==> src/rtl/bit_adder_pkg.sv <==
// Shared constants and helpers for the bit_adder ripple-carry adder.
package bit_adder_pkg;

  localparam int unsigned DefaultWidth = 64;

  // Signed overflow: the carry into the MSB disagrees with the carry out of it.
  function automatic logic signed_ovf(input logic carry_into_msb, input logic carry_out_msb);
    return carry_into_msb ^ carry_out_msb;
  endfunction

endpackage

==> src/rtl/full_adder.sv <==
// One-bit full adder cell used to build the ripple-carry chain.
module full_adder (
  input  logic a,
  input  logic b,
  input  logic cin,
  output logic s,
  output logic cout
);

  logic p;

  assign p    = a ^ b;
  assign s    = p ^ cin;
  assign cout = (a & b) | (cin & p);

endmodule

==> src/rtl/bit_adder.sv <==
// Registered WIDTH-bit two's-complement adder with signed-overflow flag.
module bit_adder
  import bit_adder_pkg::*;
#(
  parameter int unsigned WIDTH = DefaultWidth
) (
  input  logic             clk,
  input  logic             rst,
  input  logic [WIDTH-1:0] a,
  input  logic [WIDTH-1:0] b,
  output logic [WIDTH-1:0] y,
  output logic             ovf
);

  logic [WIDTH:0]   carry;
  logic [WIDTH-1:0] sum;
  logic             ovf_d;

  assign carry[0] = 1'b0;

  for (genvar i = 0; i < WIDTH; i++) begin : g_fa
    full_adder u_fa (
      .a    (a[i]),
      .b    (b[i]),
      .cin  (carry[i]),
      .s    (sum[i]),
      .cout (carry[i+1])
    );
  end

  assign ovf_d = signed_ovf(carry[WIDTH-1], carry[WIDTH]);

  always_ff @(posedge clk or posedge rst) begin
    if (rst) begin
      y   <= '0;
      ovf <= 1'b0;
    end else begin
      y   <= sum;
      ovf <= ovf_d;
    end
  end

endmodule

==> config.mk <==
export PLATFORM = ihp-sg13g2
export DESIGN_NAME = bit_adder
export DESIGN_NICKNAME = d
export VERILOG_FILES = /design/src/rtl/bit_adder_pkg.sv /design/src/rtl/full_adder.sv /design/src/rtl/bit_adder.sv
export SDC_FILE = /design/constraint.sdc
export NUM_CORES = 1
export LEC_CHECK = 0
export BUFFER_PORTS_ARGS = -buffer_cell sg13g2_buf_2
export CAP_MARGIN = 25
export CORE_MARGIN = 24
export CORE_UTILIZATION = 50
export CTS_CLUSTER_SIZE = 5
export DETAILED_ROUTE_END_ITERATION = 6
export GPL_ROUTABILITY_DRIVEN = 0
export PLACE_DENSITY_LB_ADDON = 0.05
export SYNTH_ARGS = -nofsm -noshare
export SYNTH_HDL_FRONTEND = slang
export SYNTH_SLANG_ARGS = --single-unit
==> constraint.sdc <==
create_clock -name clk -period 4.03 [get_ports clk]
set_clock_uncertainty 0.1 [all_clocks]
set_input_delay 0.2015 -clock clk [delete_from_list [all_inputs] [get_ports clk]]
set_output_delay 0.2015 -clock clk [all_outputs]
set_load 0.005 [all_outputs]
---- Word-level counts from Yosys, hierarchy flattened ----
Cells that the tools add are included.
word-level totals
  word-level logic and storage cells ...... 320
  flip-flop bits (word level) ............. 65
  input port bits ......................... 130
  output and inout bits ................... 65
cells by class
  bitwise gates (word level) .............. 318
operators with widths
  cell           number
  $xor A1 B1 Y1  128
  $and A1 B1 Y1  127
  $or A1 B1 Y1   63

---- Depth between registers and ports, before layout ----
Gate-level depths: netlist (run 1).
  word-level depth ........................ 128
  gate-level depth with buffers ........... 18
  gate-level depth less buffers ........... 16

---- Hierarchy ----
Synthesis (run 1) repeated with hierarchy kept, for this count alone.
second synthesis, totals
  cells, all modules ...................... 388
  area, all modules ....................... 6579.0 µm²
modules (own cells, without submodules)
  module      area an instance (µm²)  cells each  instances  seq. area each (µm²)
  full_adder  52.6                    5           64         0.0
  bit_adder   3211.5                  68          1          3184.3

---- Worst setup path before layout (run 1) ----
Ideal clock, no wire load.
  path kind ............................... in2reg
  from .................................... input port b[27]
  to ...................................... register ovf
  stages on the path ...................... 18
  required time ........................... 3.797 ns
  arrival time ............................ 2.379 ns
  buffers on the path ..................... 2
  slack ................................... 1.418 ns
  setup time .............................. 0.133 ns
  path through ............................ buf_1 -> or2_1 -> nand4_1 -> or4_1 -> or4_1 -> nand3_1 -> a221oi_1 -> or3_1 -> a21oi_1 -> a21oi_2 -> a221oi_1 -> buf_4 -> nor2_1 -> a21oi_2 -> o21ai_1 -> a21oi_2 -> a21o_1 -> nand4_1
on the way
  word-level cells in the longest chain between the ends .. 76
  elaborated cells between the ends (all ways) .. 77
  classes of those cells .................. bitwise: 77
RTL lines
  element               RTL line            source
  start, declared       bit_adder.sv:10     input logic [WIDTH-1:0] b,
  $xor A1 B1 Y1         full_adder.sv:12    assign p = a ^ b;
  $and A1 B1 Y1         full_adder.sv:14    assign cout = (a & b) | (cin & p);
  $or A1 B1 Y1 (*)      full_adder.sv:14
  $and A1 B1 Y1 (*)     full_adder.sv:14
  $or A1 B1 Y1 (*)      full_adder.sv:14
  $and A1 B1 Y1 (*)     full_adder.sv:14
  $or A1 B1 Y1 (*)      full_adder.sv:14
  $and A1 B1 Y1 (*)     full_adder.sv:14
  [61 not listed]       --
  $and A1 B1 Y1 (*)     full_adder.sv:14
  $or A1 B1 Y1 (*)      full_adder.sv:14
  $and A1 B1 Y1 (*)     full_adder.sv:14
  $or A1 B1 Y1 (*)      full_adder.sv:14
  $and A1 B1 Y1         full_adder.sv:14
  $or A1 B1 Y1          full_adder.sv:14
  $xor A1 B1 Y1 (*)     bit_adder_pkg.sv:8  return carry_into_msb ^ carry_out_msb;
  via ovf_d             bit_adder.sv:17     logic ovf_d;
  end signal, assigned  bit_adder.sv:39     ovf <= ovf_d;
  end, declared         bit_adder.sv:12     output logic ovf
Mark *: on every way through the listed nets, which the timed path passes. The rest lies on a longest branch.

---- Worst setup path in the final report (run 1) ----
  from .................................... input port a[0]
  to ...................................... register ovf
on the way
  word-level cells in the longest chain between the ends .. 128
RTL lines
  element                         RTL line            source
  start, declared                 bit_adder.sv:9      input logic [WIDTH-1:0] a,
  $and A1 B1 Y1 (*) (2 in a row)  full_adder.sv:14
  $or A1 B1 Y1 (*)                full_adder.sv:14
  $and A1 B1 Y1 (*)               full_adder.sv:14
  $or A1 B1 Y1 (*)                full_adder.sv:14
  $and A1 B1 Y1 (*)               full_adder.sv:14
  $or A1 B1 Y1 (*)                full_adder.sv:14
  $and A1 B1 Y1 (*)               full_adder.sv:14
  $or A1 B1 Y1 (*)                full_adder.sv:14
  [112 not listed]                --
  $and A1 B1 Y1 (*)               full_adder.sv:14
  $or A1 B1 Y1 (*)                full_adder.sv:14
  $and A1 B1 Y1 (*)               full_adder.sv:14
  $or A1 B1 Y1 (*)                full_adder.sv:14
  $and A1 B1 Y1                   full_adder.sv:14
  $or A1 B1 Y1                    full_adder.sv:14
  $xor A1 B1 Y1 (*)               bit_adder_pkg.sv:8
  via ovf_d                       bit_adder.sv:17
Marks and branches as above.

==> results.md, run 1 <==
- Layout cell share with drive strength beyond 1: 24.4%
- Largest net degree at the start of global routing: 17
- Die ar.: 32,500 µm²
- Fill cells: 821
- Avg WL per Cell: 24.9 µm
- Count of cell types in the netlist: 28
- Die H: 180 µm
- Max-cap check violation count: 0
- Setup crit start kind: input pin
- Least-Margin Pin Slew: 0.450 ns
- Yosys reg bits: 65
- Chip width: 180 µm
- Initial antenna violation count: 0
- TNS Setup: 0 ns
- Nets@finish: 1,003
- GRT Resource Usage Total: 8.80%
- Syn_nets: 740
- Hold Path Depth: 3
- Cell total after placement: 793
- Worst-path fanout max: 6
- Via count: 4,953
- Most frequent cells in the layout: buf_2 (194), xnor2_1 (89), nor2_1 (81), dfrbpq_1 (65), dlygate4sd3_1 (61)
- # resized after CTS: 0
- DRC viols: 0
- Post-DP HPWL: 17,900 µm
- Hold Slack: 0.0153 ns
- TritonCTS buffer count: 17
- Starting Density: 51.6%
- HP Class: in2reg
- Gr ovfl total: 0
- Vias in the first global route: 4,824
- Min-delay src: b[51]
- Vias per std cell: 5.59
- Outcome: finished, violations left
- Worst Setup End Kind: flip-flop
- Worst endpoint data arrival time: 3.25 ns
- Antenna-violating nets left: 0
- Tcrit/Tclk final: 78.1%
- DRT iter0 DRCs: 371
- Seq/Total Area, Yosys: 36.4%
- Max Freq: 318 MHz
- P per Cell Area: 175 nW/µm²
- Max H-tree Level: 4
- # rows: 34
- Clk root buf: buf_4
- Top cells by area, synth: dfrbpq_1 (36%), xnor2_1 (15%), nor2_1 (6.7%)
- WS Path Type: in2reg
- Synth top area share: 36.4%
- PortBufs: 194
- Synth Instances: 610
- Pins Over Slew Limit: 0
- First-pass GRT wire length: 32,900 µm
- Top Ports: 195
- Final number of setup-violating endpoints: 0
- Fin cells: 886
- Area grow syn2layout: 35.9%
- Maximum vdd ir drop: 3.38 mV
- Antenna cell count: 0
- Max-fanout violation count: 1
- Post-Route WL: 22,100 µm
- Longest Clk Path Bufs: 2
- Hold Fails Final Rpt: 0
- TritonCTS clock tree: done
- Worst-path clk slew: 0.03 ns
- Synth area leader: dfrbpq_1
- RSZ-0062 raised after global routing: no
- Core ar.: 17,000 µm²
- Crit path required time: 4.14 ns
- Tap cells: 0
- Post-route minimum period: 3.15 ns
- Sink Count: 65
- Yosys warns: 1
- Util after Layout: 70.1%
- Cell area after synthesis: 8750 µm²
- Crit path from: a[0]
- Most common cell after layout, fill and taps aside: buf_2
- Pleak: 410 nW
- Hold Path End: y[51]
- Avg Inst Size Synth: 14.3 µm²
- Drt pass-1 iters: 4
- Failing checks: max-fanout violations
- Relative slew slack: 82.0%
how the worst max path moves through the flow:
stage / end / depth (start not counted)
2_1_floorplan: ovf / 18
3_3_place_gp: ovf / 17
3_5_place_dp: ovf / 17
4_1_cts: ovf / 18
5_1_grt: ovf / 18
6_report: ovf / 18
cells in the mapped netlist, drive strengths merged:
cell type  instances
xnor2             89
nor2              81
dfrbpq            65
o21ai             53
a21oi             52
nand2             42
xor2              37
inv               30
a21o              23
buf               22
a221oi            18
a22oi             16
and2              13
or2               13
nor3              11
nand2b            10
nor2b              9
nand3              8
nand4              5
and3               4
or4                4
or3                3
and4               1
nor4               1
stage by stage:
stage | worst slack [ns] | instance area, µm² | power, mW
after detailed placement | 0.904 | 10400 | 1.53
final | 0.885 | 11900 | 2.08
after floorplan | 1.42 | 8750 | 1.30
after global routing | 0.603 | 11900 | 2.18
after global placement | 1.03 | 10400 | 1.52
after CTS | 0.909 | 11600 | 2.09
worst max-delay path, stage by stage:
cell	delay, ns
dlygate4sd3_1	0.37
buf_2	0.10
a22oi_1	0.11
o21ai_1	0.10
a221oi_1	0.31
a21o_2	0.21
a22oi_1	0.17
a221oi_1	0.20
or3_1	0.15
a21oi_1	0.11
a21oi_2	0.15
a221oi_1	0.21
o21ai_1	0.18
nand4_1	0.14
o21ai_1	0.19
a21oi_2	0.15
o21ai_1	0.12
nand4_1	0.11
state kept, by name (all words and copies together), names as in the netlist:
| signal | count |
|---|---|
| y | 64 |
| ovf | 1 |
area by class of cell:
class | count | area, µm² | share of cell area (%)
multi-input cells | 493 | 5230 | 44.0
flip-flops and latches | 65 | 3180 | 26.8
repair buffers | 266 | 2840 | 23.9
clock buffers | 17 | 392 | 3.30
inverters | 30 | 163 | 1.37
clock inverters | 15 | 81.6 | 0.687
cell families after synthesis:
group / share of synthesized area, %
buffers and inverters: 3.80
AO/OA/AOI/OAI: 19.5
XOR/XNOR: 20.9
flip-flops: 36.4
AND/OR/NAND/NOR: 19.4
report_power, final:
group | internal, mW | total [mW] | switching (mW)
Clock | 0.310 | 0.509 | 0.199
Sequential | 1.04 | 1.06 | 0.0202
Combinational | 0.264 | 0.508 | 0.243
repair_timing:
action,in CTS,in global routing
setup buffers,0,0
hold buffers,46,15
endpoints found under the hold margin,30,13
per-layer routing:
metal | vias to the layer above | global-route usage (%) | wire length [µm]
Metal2 | 2181 | 23.1 | 12300
Metal5 | - | 0 | 27
Metal1 | 2655 | - | -
Metal3 | 113 | 13.0 | 9100
Metal4 | 4 | 0.230 | 664
Note: power is estimated with default switching activity, not from simulation.
==> run 2: changes to the inputs <==
- clock period: 4.03 -> 3.2 ns (I/O delays scaled with it)
==> results.md, run 2 (synthesis gave the netlist of run 1 again) <==
- Outcome: finished, violations left
- Failing checks: max-fanout violations
- P per Cell Area: 209 nW/µm² (+20%)
- DRC viols: 0 (unchanged)
- Most common cell after layout, fill and taps aside: buf_2
- Maximum vdd ir drop: 4.12 mV (+22%)
- Least-Margin Pin Slew: 0.329 ns (-0.121 ns)
- Final number of setup-violating endpoints: 0 (unchanged)
- Longest Clk Path Bufs: 2 (unchanged)
- Pins Over Slew Limit: 0 (unchanged)
- Post-route minimum period: 3.05 ns
- # rows: 34 (unchanged)
- Max Freq: 328 MHz
- Fin cells: 971 (+9.6%)
- Most flops, register: y
- Pleak: 361 nW (-12%)
- Hold Fails Final Rpt: 0 (unchanged)
- Setup crit start kind: input pin
- Sink Count: 65 (unchanged)
- Tcrit/Tclk final: 95.2%
- Via count: 5,523 (+12%)
- Cell total after placement: 793 (unchanged)
- First-pass GRT wire length: 37,600 µm (+14%)
- Core ar.: 17,000 µm² (unchanged)
- Critical Path Max Stage Delay: 0.38 ns (about the same)
- Chip width: 180 µm (unchanged)
- WS Path Type: in2reg
- Biggest regs: y x64, ovf x1
- HP Class: in2reg
- Hold Path End: y[25]
- Vias in the first global route: 5,466 (+13%)
- RSZ-0062 raised after global routing: yes
- Top Ports: 195 (unchanged)
- Worst Setup End Kind: flip-flop
- Layout cell share with drive strength beyond 1: 22.9% (-1.5 points)
- Drt pass-1 iters: 4 (unchanged)
- Initial antenna violation count: 0 (unchanged)
- Slowest cell on the critical path: dlygate4sd3_1
- Worst-path fanout max: 7 (+1)
- Multi-input logic area: 5240 µm² (+0.17%)
- Util after Layout: 77.5% (+7.5 points)
- Clk root buf: buf_4
- Reg area: 3180 µm² (unchanged)
- Most frequent cells in the layout: buf_2 (197), dlygate4sd3_1 (130), xnor2_1 (89), nor2_1 (80), dfrbpq_1 (65)
- DRT iter0 DRCs: 366 (-1.3%)
- Max H-tree Level: 4 (unchanged)
- Avg WL per Cell: 25.4 µm (+2.1%)
- Crit-path cells: dlygate4sd3_1 -> buf_2 -> or2_1 -> nand4_1 -> or4_1 -> or4_1 -> nand4_1 -> a21oi_2 -> o21ai_1 -> a22oi_1 -> o21ai_1 -> a21oi_2 -> o21ai_1 -> buf_2 -> a21oi_1 -> nor2_1 -> a21o_1 -> o21ai_1 -> xnor2_1 -> dlygate4sd3_1
- Vias per std cell: 5.69 (+1.7%)
- Min-delay src: b[25]
- Antenna cell count: 0 (unchanged)
- Hold Path Depth: 3 (unchanged)
- PortBufs: 194 (unchanged)
- Starting Density: 51.6% (unchanged)
- Post-Route WL: 24,700 µm (+12%)
- Relative slew slack: 86.9% (+4.8 points)
- Nets@finish: 1,088 (+8.5%)
- Antenna-violating nets left: 0 (unchanged)
- TritonCTS buffer count: 17 (unchanged)
- Largest register FFs: 64 (unchanged)
- Worst-path clk slew: 0.03 ns (about the same)
- TritonCTS clock tree: done
- Max-cap check violation count: 0 (unchanged)
- GRT Resource Usage Total: 9.97% (+1.2 points)
- Post-DP HPWL: 18,200 µm (+1.7%)
- Tap cells: 0 (unchanged)
- Die ar.: 32,500 µm² (unchanged)
- Area grow syn2layout: 50.4%
- Gr ovfl total: 0 (unchanged)
- Max-fanout violation count: 1 (unchanged)
- Fill cells: 710 (-14%)
- Worst endpoint data arrival time: 3.16 ns (-0.09 ns)
- CP dominant cell by count: o21ai_1
- Crit path required time: 3.31 ns (-0.83 ns)
- Largest net degree at the start of global routing: 17 (unchanged)
- Die H: 180 µm (unchanged)
run 2: cell types whose count changed in the layout (fill, tap and decap cells not counted):
cell           previous run  this run
nor2_1                   81        80
a21oi_1                  48        47
buf_1                    11        23
dlygate4sd3_1            61       130
buf_2                   194       197
buf_4                     1         2
a21oi_2                   4         5
nor2_2                    0         1
run 2: how the worst max path moves through the flow:
stage / start / endpoint / slack [ns] / cells past startpoint
2_1_floorplan: b[27] / ovf / 0.63 / 18
3_3_place_gp: a[5] / ovf / 0.29 / 17
3_5_place_dp: a[5] / ovf / 0.08 / 17
4_1_cts: b[3] / y[48] / 0.08 / 19
5_1_grt: b[19] / y[50] / -0.02 / 19
6_report: a[27] / y[48] / 0.15 / 20
run 2: final cells by class:
type,instances,share of cell area (%)
Clock inverter,15,0.621
Sequential cell,65,24.2
Clock buffer,17,2.98
Timing Repair Buffer,351,31.1
Multi-Input combinational cell,493,39.8
Inverter,30,1.24
run 2: critical path: cells and delay by family:
| kind | cells | cell delay, ns |
|---|---|---|
| simple gates | 6 | 0.95 |
| buf+inv | 4 | 0.97 |
| compound gates | 9 | 1.00 |
| xor+xnor | 1 | 0.09 |
run 2: where the power goes:
part / switching (mW) / total (mW) / internal, mW
Clock: 0.259 / 0.649 / 0.390
Sequential: 0.0270 / 1.33 / 1.31
Combinational: 0.335 / 0.770 / 0.435
run 2: per-stage QoR:
| step | hold slack, ns | worst slack [ns] | total power, mW | TNS, ns | instance area (µm²) |
|---|---|---|---|---|---|
| 2_1_floorplan | 0.133 | 0.630 | 1.64 | 0 | 8750 |
| 3_3_place_gp | 0.218 | 0.285 | 1.91 | 0 | 10400 |
| 3_5_place_dp | 0.220 | 0.0826 | 1.93 | 0 | 10400 |
| 4_1_cts | 0.000656 | 0.0825 | 2.74 | 0 | 13000 |
| 5_1_grt | 0.00609 | -0.0171 | 2.89 | -0.0298 | 13200 |
| 6_report | 0.0231 | 0.154 | 2.75 | 0 | 13200 |
run 2: what timing repair did:
| item | 4_1_cts | 5_1_grt |
|---|---|---|
| setup buffers | 0 | 16 |
| hold buffers | 128 | 2 |
| gates resized for setup | 0 | 2 |
| endpoints found under the setup margin | 0 | 7 |
| endpoints found under the hold margin | 63 | 1 |
run 2: routing by layer:
layer	GRT usage, %	vias up	wire [µm]
Metal5	0	-	0
Metal4	0.216	0	1080
Metal3	13.6	197	9570
Metal2	27.7	2499	14100
Metal1	-	2827	-
==> run 3: changes to the inputs <==
--- a/config.mk
+++ b/config.mk
@@ -9,2 +9,3 @@
 export CAP_MARGIN = 25
+export CORE_ASPECT_RATIO = 1.75
 export CORE_MARGIN = 24
==> constraint.sdc (replaced) <==
create_clock -name clk -period 3.2 [get_ports clk]
set_clock_uncertainty 0.1 [all_clocks]
set_input_delay 0.32 -clock clk [delete_from_list [all_inputs] [get_ports clk]]
set_output_delay 0.32 -clock clk [all_outputs]
set_load 0.005 [all_outputs]
==> results.md, run 3 (synthesis gave the netlist of run 1 again) <==
- Antenna cell count: 0 (unchanged)
- # resized after CTS: 0 (unchanged)
- Clock power frac: 35.8% (+12 points)
- Setup crit start kind: input pin
- Sink Count: 65 (unchanged)
- Fin cells: 826 (-15%)
- RSZ-0062 raised after global routing: no
- Cell total after placement: 794 (+0.13%)
- Net Switching: 632 µW (+1.7%)
- Biggest regs: y x64, ovf x1
- Top Ports: 195 (unchanged)
- Tcrit/Tclk final: 89.8% (-5.4 points)
- Max H-tree Level: 4 (unchanged)
- Tap cells: 0 (unchanged)
- Critical Path Max Stage Delay: 0.30 ns (-0.08 ns)
- Hold Path Depth: 2 (-1)
- Hold Path End: y[0]
- PortBufs: 194 (unchanged)
- Gr ovfl total: 0 (unchanged)
- Largest net degree at the start of global routing: 17 (unchanged)
- Worst endpoint data arrival time: 2.92 ns (-0.24 ns)
- Via count: 4,666 (-16%)
- Vias per std cell: 5.65 (-0.69%)
- Dpl ws: 0.0616 ns (-0.0210 ns)
- Max-fanout violation count: 1 (unchanged)
- GRT Resource Usage Total: 8.59% (-1.4 points)
- Combinational power share: 19.4% (-8.6 points)
- Least-Margin Pin Slew: 0.312 ns (-0.0174 ns)
- Wire length on Metal2: 11,400 µm (-19%)
- P per Cell Area: 265 nW/µm² (+27%)
- TritonCTS buffer count: 17 (unchanged)
- DRT iter0 DRCs: 257 (-30%)
- Initial antenna violation count: 0 (unchanged)
- HP Class: in2reg
- Die ar.: 33,000 µm² (+1.5%)
- Nets@finish: 943 (-13%)
- Worst-path fanout max: 6 (-1)
- First-pass GRT wire length: 31,200 µm (-17%)
- Post-Route WL: 20,800 µm (-16%)
- Slowest cell on the critical path: a221oi_1
- Hold Fails Final Rpt: 0 (unchanged)
- Post-route minimum period: 2.87 ns (-0.174 ns)
- Fill cells: 871 (+23%)
- Antenna-violating nets left: 0 (unchanged)
- Avg WL per Cell: 25.2 µm (-0.80%)
- WL Metal4: 439 µm (-60%)
- Outcome: finished, violations left
- Chip width: 148 µm (-18%)
- DR top layer: Metal4
- Die H: 223 µm (+24%)
- Multi-input logic area: 5230 µm² (-0.17%)
- Relative slew slack: 87.6% (+0.69 points)
- Most common cell after layout, fill and taps aside: buf_2
- Post-CTS Setup Repair Bufs: 0 (unchanged)
- Fin area: 11,300 µm² (-14%)
- Worst-path clk slew: 0.03 ns (about the same)
- Crit-path cells: buf_2 -> xnor2_1 -> nor4_1 -> a221oi_1 -> a21o_2 -> a22oi_1 -> a21oi_2 -> o21ai_1 -> and3_1 -> a21oi_2 -> a221oi_1 -> nor2_1 -> a21oi_2 -> o21ai_1 -> a21oi_2 -> a21o_1 -> nand4_1
- Util after Layout: 66.3% (-11 points)
- Clk root buf: buf_8
- Most frequent cells in the layout: buf_2 (194), xnor2_1 (89), nor2_1 (81), dfrbpq_1 (65), o21ai_1 (53)
- DRC viols: 0 (unchanged)
- Vias in the first global route: 4,601 (-16%)
- Layout cell share with drive strength beyond 1: 26.2% (+3.3 points)
- Hold Slack: 0.0875 ns (+0.0644 ns)
- Min-delay src: b[0]
- Power Total: 2.98 mW (+8.4%)
- TritonCTS clock tree: done
- Hold-fix buffers, CTS: 0 (-100%)
- Max-cap check violation count: 0 (unchanged)
- Worst Setup End Kind: flip-flop
- TNS Setup: 0 ns (unchanged)
- Max Freq: 348 MHz (+6.0%)
- Largest register FFs: 64 (unchanged)
- Pins Over Slew Limit: 0 (unchanged)
- Placement Cell Area: 10,400 µm² (about the same)
- Failing checks: max-fanout violations
- Drt pass-1 iters: 4 (unchanged)
- Longest Clk Path Bufs: 2 (unchanged)
- Final number of setup-violating endpoints: 0 (unchanged)
- Sw frac: 21.2% (-1.4 points)
- WS Path Type: in2reg
- Worst setup margin: 0.327 ns (+0.174 ns)
- Seq pwr share: 44.8% (-3.7 points)
- Reg area: 3180 µm² (unchanged)
- Crit path required time: 3.25 ns (-0.06 ns)
- CP dominant cell by count: a21oi_2
- Core ar.: 17,000 µm² (+0.11%)
- Metal3 wire len: 8980 µm (-6.1%)
- Post-DP HPWL: 17,900 µm (-1.9%)
- Pleak: 436 nW (+21%)
- Pint: 2.35 mW (+10%)
- # rows: 45 (+32%)
- Area grow syn2layout: 28.7%
- Maximum vdd ir drop: 3.35 mV (-19%)
- Most flops, register: y
- Starting Density: 51.5% (-0.055 points)
[run 3: per-layer routing]
layer | global-route usage [%] | vias up
Metal5 | 0 | -
Metal4 | 0.0704 | 0
Metal3 | 13.0 | 101
Metal2 | 22.4 | 2030
Metal1 | - | 2535
[run 3: how the worst max path moves through the flow]
stage,startpoint,to,slack [ns],cells past startpoint
floorplan,b[27],ovf,0.47,18
global placement,b[4],ovf,0.21,17
detailed placement,b[5],ovf,0.06,17
CTS,a[5],ovf,0.34,17
global route,a[5],ovf,0.06,17
finish,a[5],ovf,0.33,17
[run 3: area by class of cell]
class | count | area share, %
clock buffers | 17 | 6.66
clock inverters | 15 | 0.725
inverters | 30 | 1.45
multi-input cells | 493 | 46.5
flip-flops and latches | 65 | 28.3
repair buffers | 206 | 16.4
[run 3: critical path: cells and delay by family]
| kind | cells | cell delay (ns) |
|---|---|---|
| buf+inv | 1 | 0.07 |
| xor+xnor | 1 | 0.12 |
| compound gates | 11 | 1.77 |
| simple gates | 4 | 0.64 |
[run 3: power by group through the flow]
stage | combinational (mW) | sequential [mW] | clock, mW
2_1_floorplan | 0.286 | 1.35 | 0
3_3_place_gp | 0.572 | 1.34 | 0
3_5_place_dp | 0.585 | 1.35 | 0
4_1_cts | 0.588 | 1.34 | 1.08
5_1_grt | 0.644 | 1.35 | 1.13
6_report | 0.580 | 1.34 | 1.07
